==> config.mk <==
export PLATFORM = asap7
export DESIGN_NAME = bilinear_sequencer_flat
export DESIGN_NICKNAME = d
export VERILOG_FILES = /design/src/rtl/bilinear_sequencer_pkg.sv /design/src/rtl/bilinear_sequencer_if.sv /design/src/rtl/bilinear_sequencer_interp.sv /design/src/rtl/bilinear_sequencer.sv /design/src/flat_wrapper.sv
export SDC_FILE = /design/constraint.sdc
export NUM_CORES = 2
export LEC_CHECK = 0
export BUFFER_PORTS_ARGS = -buffer_cell BUFx2_ASAP7_75t_R
export CAP_MARGIN = 10
export CELL_PAD_IN_SITES_DETAIL_PLACEMENT = 1
export CELL_PAD_IN_SITES_GLOBAL_PLACEMENT = 2
export CORE_MARGIN = 1.2
export CORE_UTILIZATION = 35
export CORNER = BC
export DETAILED_ROUTE_END_ITERATION = 6
export HOLD_SLACK_MARGIN = 12.0
export PLACE_DENSITY_LB_ADDON = 0.15
export SYNTH_ARGS = -nofsm -noshare
export SYNTH_HDL_FRONTEND = slang
export SYNTH_SLANG_ARGS = --single-unit
==> constraint.sdc <==
# times in ps, capacitances in fF
create_clock -name clk -period 3180 [get_ports clk]
set_input_delay 636 -clock clk [delete_from_list [all_inputs] [get_ports clk]]
set_output_delay 636 -clock clk [all_outputs]
set_load 2 [all_outputs]
==> src/rtl/bilinear_sequencer_pkg.sv <==
// Shared types and constants for the bilinear downscaling sequencer.
package bilinear_sequencer_pkg;

   typedef enum logic [2:0] {
      S_IDLE,
      S_ROW,
      S_STEPW,
      S_FETCH,
      S_CALC,
      S_WRITE,
      S_ADV,
      S_DONE
   } state_e;

   localparam logic [1:0]  MODE_BILINEAR = 2'b00;
   localparam logic [1:0]  MODE_NEAREST  = 2'b01;
   localparam int          FRAC_W        = 8;
   localparam logic [15:0] SCALE_ONE     = 16'h0100;

   // Neighbour coordinate clamped to the last valid column/row: min(c+1, lim-1).
   function automatic logic [15:0] clamp_next(input logic [15:0] c, input logic [15:0] lim);
      return (c >= lim - 16'd1) ? lim - 16'd1 : c + 16'd1;
   endfunction

endpackage

==> src/rtl/bilinear_sequencer_if.sv <==
// Single-port pixel RAM bus: one read or one write per cycle, read data one cycle after mem_re.
interface bilinear_sequencer_if #(
   parameter int ADDR_W = 16
);
   logic [ADDR_W-1:0] addr;
   logic              re;
   logic [7:0]        rdata;
   logic              we;
   logic [7:0]        wdata;

   modport master (output addr, re, we, wdata, input rdata);
   modport slave  (input addr, re, we, wdata, output rdata);
endinterface

==> src/rtl/bilinear_sequencer_interp.sv <==
// Combinational bilinear blend of a 2x2 neighbourhood with 8-bit fractional weights.
module bilinear_interp (
   input  logic [7:0] p00_i,
   input  logic [7:0] p01_i,
   input  logic [7:0] p10_i,
   input  logic [7:0] p11_i,
   input  logic [7:0] fx_i,
   input  logic [7:0] fy_i,
   output logic [7:0] r_o
);
   function automatic logic [15:0] lerp8(input logic [7:0] a, input logic [7:0] b,
                                         input logic [7:0] f);
      logic [16:0] wa, wb;
      wa = {9'd0, a} * (17'd256 - {9'd0, f});
      wb = {9'd0, b} * {9'd0, f};
      return 16'(wa + wb);
   endfunction

   // Round half up from Q.16 down to an 8-bit pixel.
   function automatic logic [7:0] round_q16(input logic [24:0] acc);
      return 8'((acc + 25'h008000) >> 16);
   endfunction

   logic [15:0] h, v;
   logic [24:0] mix;

   assign h   = lerp8(p00_i, p01_i, fx_i);
   assign v   = lerp8(p10_i, p11_i, fx_i);
   assign mix = {9'd0, h} * (25'd256 - {17'd0, fy_i}) + {9'd0, v} * {17'd0, fy_i};
   assign r_o = round_q16(mix);
endmodule

==> src/rtl/bilinear_sequencer.sv <==
// Bilinear/nearest downscaler: walks the output grid, fetches source pixels over the
// RAM bus and writes results sequentially into the destination region.
module bilinear_sequencer
   import bilinear_sequencer_pkg::*;
#(
   parameter int                ADDR_W   = 16,
   parameter logic [ADDR_W-1:0] SRC_BASE = '0,
   parameter logic [ADDR_W-1:0] DST_BASE = ADDR_W'(16'h8000)
) (
   input  logic                 clk,
   input  logic                 rst_n,
   input  logic                 start_i,
   input  logic                 step_mode_i,
   input  logic                 step_pulse_i,
   input  logic [15:0]          cfg_width_i,
   input  logic [15:0]          cfg_height_i,
   input  logic [15:0]          cfg_scale_i,
   input  logic [7:0]           cfg_mode_i,
   bilinear_sequencer_if.master mem,
   output logic                 busy_o,
   output logic                 done_o,
   output logic                 err_o,
   output logic [15:0]          pix_count_o
);
   state_e            state_q, state_d;
   logic [23:0]       acc_x_q, acc_x_d, acc_y_q, acc_y_d;
   logic [15:0]       pix_count_q, pix_count_d;
   logic              busy_q, busy_d, done_q, done_d, err_q, err_d;
   logic [1:0]        fcnt_q, fcnt_d, rd_idx_q;
   logic              rd_vld_q;

   logic [15:0]       w_q, h_q, scale_q;
   logic              near_q;
   logic [ADDR_W-1:0] rb0_q, rb1_q;
   logic [7:0]        pix_q [4];
   logic [7:0]        pix_now [4];
   logic [7:0]        result_q, interp_r;

   logic              cfg_ld, rb_ld, res_ld, cfg_bad, x_over, y_over;
   logic [15:0]       x0, x1, y0, y1;
   logic [24:0]       sum_x, sum_y;
   logic              unused_mode_bits;

   assign unused_mode_bits = ^{cfg_mode_i[7:3], cfg_mode_i[0]};
   assign cfg_bad = (cfg_width_i == '0) || (cfg_height_i == '0) ||
                    (cfg_scale_i < SCALE_ONE) || cfg_mode_i[2];

   assign x0     = acc_x_q[23:FRAC_W];
   assign y0     = acc_y_q[23:FRAC_W];
   assign x1     = clamp_next(x0, w_q);
   assign y1     = clamp_next(y0, h_q);
   // 25-bit sums so a carry out of the accumulator also counts as leaving the image.
   assign sum_x  = {1'b0, acc_x_q} + {9'd0, scale_q};
   assign sum_y  = {1'b0, acc_y_q} + {9'd0, scale_q};
   assign x_over = sum_x[24] || (sum_x[23:FRAC_W] >= w_q);
   assign y_over = sum_y[24] || (sum_y[23:FRAC_W] >= h_q);

   // The final sample of a pixel is used straight off the bus in CALC.
   always_comb begin
      pix_now = pix_q;
      if (rd_vld_q) pix_now[rd_idx_q] = mem.rdata;
   end

   bilinear_interp u_interp (
      .p00_i (pix_now[0]),
      .p01_i (pix_now[1]),
      .p10_i (pix_now[2]),
      .p11_i (pix_now[3]),
      .fx_i  (acc_x_q[FRAC_W-1:0]),
      .fy_i  (acc_y_q[FRAC_W-1:0]),
      .r_o   (interp_r)
   );

   always_comb begin
      state_d     = state_q;
      acc_x_d     = acc_x_q;
      acc_y_d     = acc_y_q;
      pix_count_d = pix_count_q;
      busy_d      = busy_q;
      done_d      = done_q;
      err_d       = err_q;
      fcnt_d      = fcnt_q;
      cfg_ld      = 1'b0;
      rb_ld       = 1'b0;
      res_ld      = 1'b0;
      mem.addr    = '0;
      mem.re      = 1'b0;
      mem.we      = 1'b0;
      mem.wdata   = '0;
      case (state_q)
         S_IDLE, S_DONE: begin
            if (start_i) begin
               cfg_ld      = 1'b1;
               acc_x_d     = '0;
               acc_y_d     = '0;
               pix_count_d = '0;
               if (cfg_bad) begin
                  err_d   = 1'b1;
                  done_d  = 1'b1;
                  state_d = S_DONE;
               end else begin
                  err_d   = 1'b0;
                  done_d  = 1'b0;
                  busy_d  = 1'b1;
                  state_d = S_ROW;
               end
            end
         end
         S_ROW: begin
            rb_ld   = 1'b1;
            state_d = step_mode_i ? S_STEPW : S_FETCH;
         end
         S_STEPW: begin
            if (!step_mode_i || step_pulse_i) state_d = S_FETCH;
         end
         S_FETCH: begin
            mem.re = 1'b1;
            case (fcnt_q)
               2'd0:    mem.addr = SRC_BASE + rb0_q + ADDR_W'(x0);
               2'd1:    mem.addr = SRC_BASE + rb0_q + ADDR_W'(x1);
               2'd2:    mem.addr = SRC_BASE + rb1_q + ADDR_W'(x0);
               default: mem.addr = SRC_BASE + rb1_q + ADDR_W'(x1);
            endcase
            if (near_q || fcnt_q == 2'd3) begin
               fcnt_d  = '0;
               state_d = S_CALC;
            end else begin
               fcnt_d  = fcnt_q + 2'd1;
            end
         end
         S_CALC: begin
            res_ld  = 1'b1;
            state_d = S_WRITE;
         end
         S_WRITE: begin
            mem.we      = 1'b1;
            mem.addr    = DST_BASE + ADDR_W'(pix_count_q);
            mem.wdata   = result_q;
            pix_count_d = pix_count_q + 16'd1;
            state_d     = S_ADV;
         end
         S_ADV: begin
            if (x_over) begin
               acc_x_d = '0;
               acc_y_d = sum_y[23:0];
               if (y_over) begin
                  busy_d  = 1'b0;
                  done_d  = 1'b1;
                  state_d = S_DONE;
               end else begin
                  state_d = S_ROW;
               end
            end else begin
               acc_x_d = sum_x[23:0];
               state_d = step_mode_i ? S_STEPW : S_FETCH;
            end
         end
         default: state_d = S_IDLE;
      endcase
   end

   always_ff @(posedge clk or negedge rst_n) begin
      if (!rst_n) begin
         state_q     <= S_IDLE;
         acc_x_q     <= '0;
         acc_y_q     <= '0;
         pix_count_q <= '0;
         busy_q      <= 1'b0;
         done_q      <= 1'b0;
         err_q       <= 1'b0;
         fcnt_q      <= '0;
         rd_vld_q    <= 1'b0;
         rd_idx_q    <= '0;
      end else begin
         state_q     <= state_d;
         acc_x_q     <= acc_x_d;
         acc_y_q     <= acc_y_d;
         pix_count_q <= pix_count_d;
         busy_q      <= busy_d;
         done_q      <= done_d;
         err_q       <= err_d;
         fcnt_q      <= fcnt_d;
         rd_vld_q    <= mem.re;
         rd_idx_q    <= fcnt_q;
      end
   end

   always_ff @(posedge clk) begin
      if (cfg_ld) begin
         w_q     <= cfg_width_i;
         h_q     <= cfg_height_i;
         scale_q <= cfg_scale_i;
         near_q  <= (cfg_mode_i[2:1] == MODE_NEAREST);
      end
      if (rb_ld) begin
         rb0_q <= ADDR_W'(32'(y0) * 32'(w_q));
         rb1_q <= ADDR_W'(32'(y1) * 32'(w_q));
      end
      if (rd_vld_q) pix_q[rd_idx_q] <= mem.rdata;
      if (res_ld) result_q <= near_q ? pix_now[0] : interp_r;
   end

   assign busy_o      = busy_q;
   assign done_o      = done_q;
   assign err_o       = err_q;
   assign pix_count_o = pix_count_q;
endmodule
==> src/flat_wrapper.sv <==
// flat-port wrapper written by rule: the top's interface ports become plain ports
module bilinear_sequencer_flat import bilinear_sequencer_pkg::*;
#(
   parameter int                ADDR_W   = 16,
   parameter logic [ADDR_W-1:0] SRC_BASE = '0,
   parameter logic [ADDR_W-1:0] DST_BASE = ADDR_W'(16'h8000)
)
  (clk, rst_n, start_i, step_mode_i, step_pulse_i, cfg_width_i, cfg_height_i, cfg_scale_i, cfg_mode_i, busy_o, done_o, err_o, pix_count_o, mem_addr, mem_re, mem_we, mem_wdata, mem_rdata);
  bilinear_sequencer_if #(.ADDR_W(ADDR_W)) mem_i ();
  input  logic clk;
  input  logic rst_n;
  input  logic start_i;
  input  logic step_mode_i;
  input  logic step_pulse_i;
  input  logic [15:0] cfg_width_i;
  input  logic [15:0] cfg_height_i;
  input  logic [15:0] cfg_scale_i;
  input  logic [7:0] cfg_mode_i;
  output logic busy_o;
  output logic done_o;
  output logic err_o;
  output logic [15:0] pix_count_o;
  output wire logic [$bits(mem_i.addr)-1:0] mem_addr;
  output wire logic [$bits(mem_i.re)-1:0] mem_re;
  output wire logic [$bits(mem_i.we)-1:0] mem_we;
  output wire logic [$bits(mem_i.wdata)-1:0] mem_wdata;
  input wire logic [$bits(mem_i.rdata)-1:0] mem_rdata;
  assign mem_addr = mem_i.addr;
  assign mem_re = mem_i.re;
  assign mem_we = mem_i.we;
  assign mem_wdata = mem_i.wdata;
  assign mem_i.rdata = mem_rdata;
  bilinear_sequencer #(.ADDR_W(ADDR_W), .SRC_BASE(SRC_BASE), .DST_BASE(DST_BASE)) u_core (.clk(clk), .rst_n(rst_n), .start_i(start_i), .step_mode_i(step_mode_i), .step_pulse_i(step_pulse_i), .cfg_width_i(cfg_width_i), .cfg_height_i(cfg_height_i), .cfg_scale_i(cfg_scale_i), .cfg_mode_i(cfg_mode_i), .mem(mem_i), .busy_o(busy_o), .done_o(done_o), .err_o(err_o), .pix_count_o(pix_count_o));
endmodule
==> flow_summary_export.csv <==
group,metric,value,unit
timing,whs,38.2,ps
finish,drive_gt1_frac,0.311,
clock_tree,cts_buffer_depth,2,
detailed_routing,dr.first_iter.drc_count,874,
worst_setup_path,required,3239,ps
placed_design,io_buffers,107,
worst_hold_path,min_path_type,"flip-flop to flip-flop",
timing,setup_tns,0,ps
grt,gr-usage-all-layers,0.107,
grt,grt_pass1_wl,24.2,mm
worst_setup_path,start_kind,"input pin",
synth,ys_seq_area_frac,0.110,
synth,synth-seq-cells,196,
run_status,status,"completed",
synth,yosys_warnings,1,
floorplan,dieArea,1850,um^2
clock_tree,postCtsResizedCells,0,
timing,hold_viol_final,0,
synth,synth_async_sr_flop_share,0.383,
clock_tree,path_clk_slew,12,ps
worst_setup_path,max_stage_delay,64,ps
timing,period_share,0.587,
timing,setup_viol,0,
clock_tree,cts_hold_buf,0,
clock_tree,cts_buffers,17,
synth,syn_avg_cell_area,0.113,um^2
floorplan,core,1630,um^2
detailed_routing,antenna_left,0,
timing,max_freq,0.536,GHz
placed_design,hpwl,13.2,mm
synth,yosys.area_share.xor_xnor,0.152,
detailed_routing,route.detailed.drc,0,
detailed_routing,routedWlPerCell,3.04,um
floorplan,io_pins,114,
grt,overflow,0,
clock_tree,postCtsSetupBuffers,0,
worst_setup_path,slowest_stage,"FAx1",
floorplan,dieWidth,43.0,um
synth,synth_simple_gate_area_share,0.241,
worst_setup_path,cp_max_fo,11,
timing,rsz0062_at_grt,"no",
detailed_routing,via_per_inst,7.56,
finish,area_growth,2.05,%
timing,finalClockSkew,10.2,ps
finish,finish.net_count,5646,
grt,grt_start_max_net_pins,62,
worst_setup_path,end_kind,"flip-flop",
synth,synthFlopType,"DFFHQNx1",
synth,synth_cells,5090,
clock_tree,cts_htree_levels,4,
timing,min_period,1867,ps
synth,synth_comb_area_leader,"simple AND/OR/NAND/NOR gates",
timing,tightest_slew,290,ps
grt,grt_pass1_vias,39000,
floorplan,fp-row-count,149,
synth,ys_types,54,
clock_tree,cts_tree,"done",
placed_design,gp_congestion,0.571,
synth,synth_area,578,um^2
finish,diodes,0,
clock_tree,clock_latency,69,ps
floorplan,initial_core_util,0.354,
worst_setup_path,criticalPathCategory,"input pin to flip-flop",
detailed_routing,wl,16.5,mm
job,maxCapViolations,0,
floorplan,die_h,43.0,um
timing,final_max_slew_viol_count,0,
detailed_routing,drtPass1Iterations,4,
synth,synth_fa_ha_area_frac,0.230,
detailed_routing,vias,41000,
timing,slew_headroom,0.0929,
synth,synth-compound-area-share,0.153,
clock_tree,clock_sinks,196,
worst_setup_path,worstPathArrival,1926,ps
clock_tree,clockRootBuffer,"BUFx8",
## registers in the layout, indices dropped and copies added (netlist names)
register            cells
u_core.pix_q           32
u_core.acc_x_q         24
u_core.acc_y_q         24
u_core.h_q             16
u_core.pix_count_o     16
u_core.rb0_q           16
u_core.rb1_q           16
u_core.scale_q         16
u_core.w_q             16
u_core.result_q         8
u_core.state_q          3
u_core.fcnt_q           2
u_core.rd_idx_q         2
u_core.busy_o           1
u_core.done_o           1
u_core.err_o            1
u_core.near_q           1
u_core.rd_vld_q         1
## area by class of cell
| cell class | instances | area, um^2 |
|---|---|---|
| clock buffers | 20 | 5.99 |
| clock inverters | 12 | 2.90 |
| fillers | 10100 | 1040 |
| inverters | 996 | 43.7 |
| multi-input cells | 3597 | 448 |
| flip-flops and latches | 196 | 63.7 |
| well taps | 373 | 10.9 |
| tie cells | 75 | 3.28 |
| repair buffers | 145 | 11.3 |
## synth_stat cells, drive strengths merged (84+ instances only)
library cell,count,share of area
MAJ,157,0.036
OR3,117,0.018
NAND2,156,0.024
AND2,229,0.035
AND3,161,0.024
BUF,300,0.039
XNOR2,385,0.11
INV,996,0.076
OR2,200,0.030
DFFHQN,121,0.061
OA21,105,0.019
OA211,84,0.017
FA,549,0.19
AO21,289,0.044
NOR2,594,0.090
XOR2,161,0.045
## worst max-delay path: cells and delay by family
kind / cells / cell delay (ps)
adders and majority gates: 18 / 572
AOI/OAI and AO/OA: 10 / 213
and+or+nand+nor: 7 / 129
buffers and inverters: 9 / 188
xor gates and xnor gates: 5 / 154
## through the flow
step	cell area, um^2	utilization	worst slack, ps	std cells
6_report	590	0.361	1313	5414
2_1_floorplan	581	-	1423	5164
3_3_place_gp	580	0.356	1238	5381
4_1_cts	590	0.361	1314	5414
5_1_grt	590	0.361	1270	5414
3_5_place_dp	581	0.356	1238	5382
## layer usage
layer	GRT usage	wire [um]
M2	0.237	6500
M7	0	0
M3	0.248	9190
M6	0	0
M5	0.0132	230
M4	0.0111	560
## cells in the final DEF (no fill, tap or decap), types with 17 or more instances in the layout
cell type / synthesis / final
OA21x2: 105 / 105
DFFHQNx1: 121 / 121
OAI21x1: 58 / 58
XOR2x2: 161 / 161
AO32x1: 42 / 42
AND4x1: 32 / 32
AO221x1: 22 / 22
AO22x1: 43 / 43
OA22x2: 24 / 24
NOR2x1: 593 / 593
INVx1: 989 / 989
OR2x2: 200 / 200
TIEHIx1: 1 / 75
DFFASRHQNx1: 75 / 75
OR3x1: 117 / 117
MAJx2: 157 / 157
BUFx2: 283 / 108
AND3x1: 158 / 158
AOI21x1: 46 / 46
AND2x2: 226 / 226
XNOR2x2: 382 / 382
OA211x2: 84 / 84
OR4x1: 45 / 45
BUFx3: 11 / 35
OAI22x1: 17 / 17
AO21x1: 287 / 287
FAx1: 549 / 549
NAND2x1: 154 / 154
## cell families after synthesis
| group | after synthesis |
|---|---|
| compound gates | 786 |
| xor+xnor | 546 |
| fa+ha+maj | 706 |
| buf+inv | 1296 |
| flops | 196 |
| other cells | 1 |
| simple gates | 1559 |
## final timing paths
kind	end	slack, ps	start	cells after the start
max	u_core.result_q[6]	1313	mem_rdata[5]	49
max reg2reg	u_core.result_q[6]	1719	u_core.rd_idx_q[0]	49
min	u_core.result_q[1]	38	u_core.result_q[1]	1
min in group asynchronous	u_core.pix_count_o[9]	574	rst_n	1
max in group asynchronous	u_core.acc_y_q[19]	2479	rst_n	2
min reg2reg	u_core.result_q[1]	38	u_core.result_q[1]	1
Power is not shown: default switching activity piles up to over one toggle a cycle in this logic, so the estimate is an artifact.
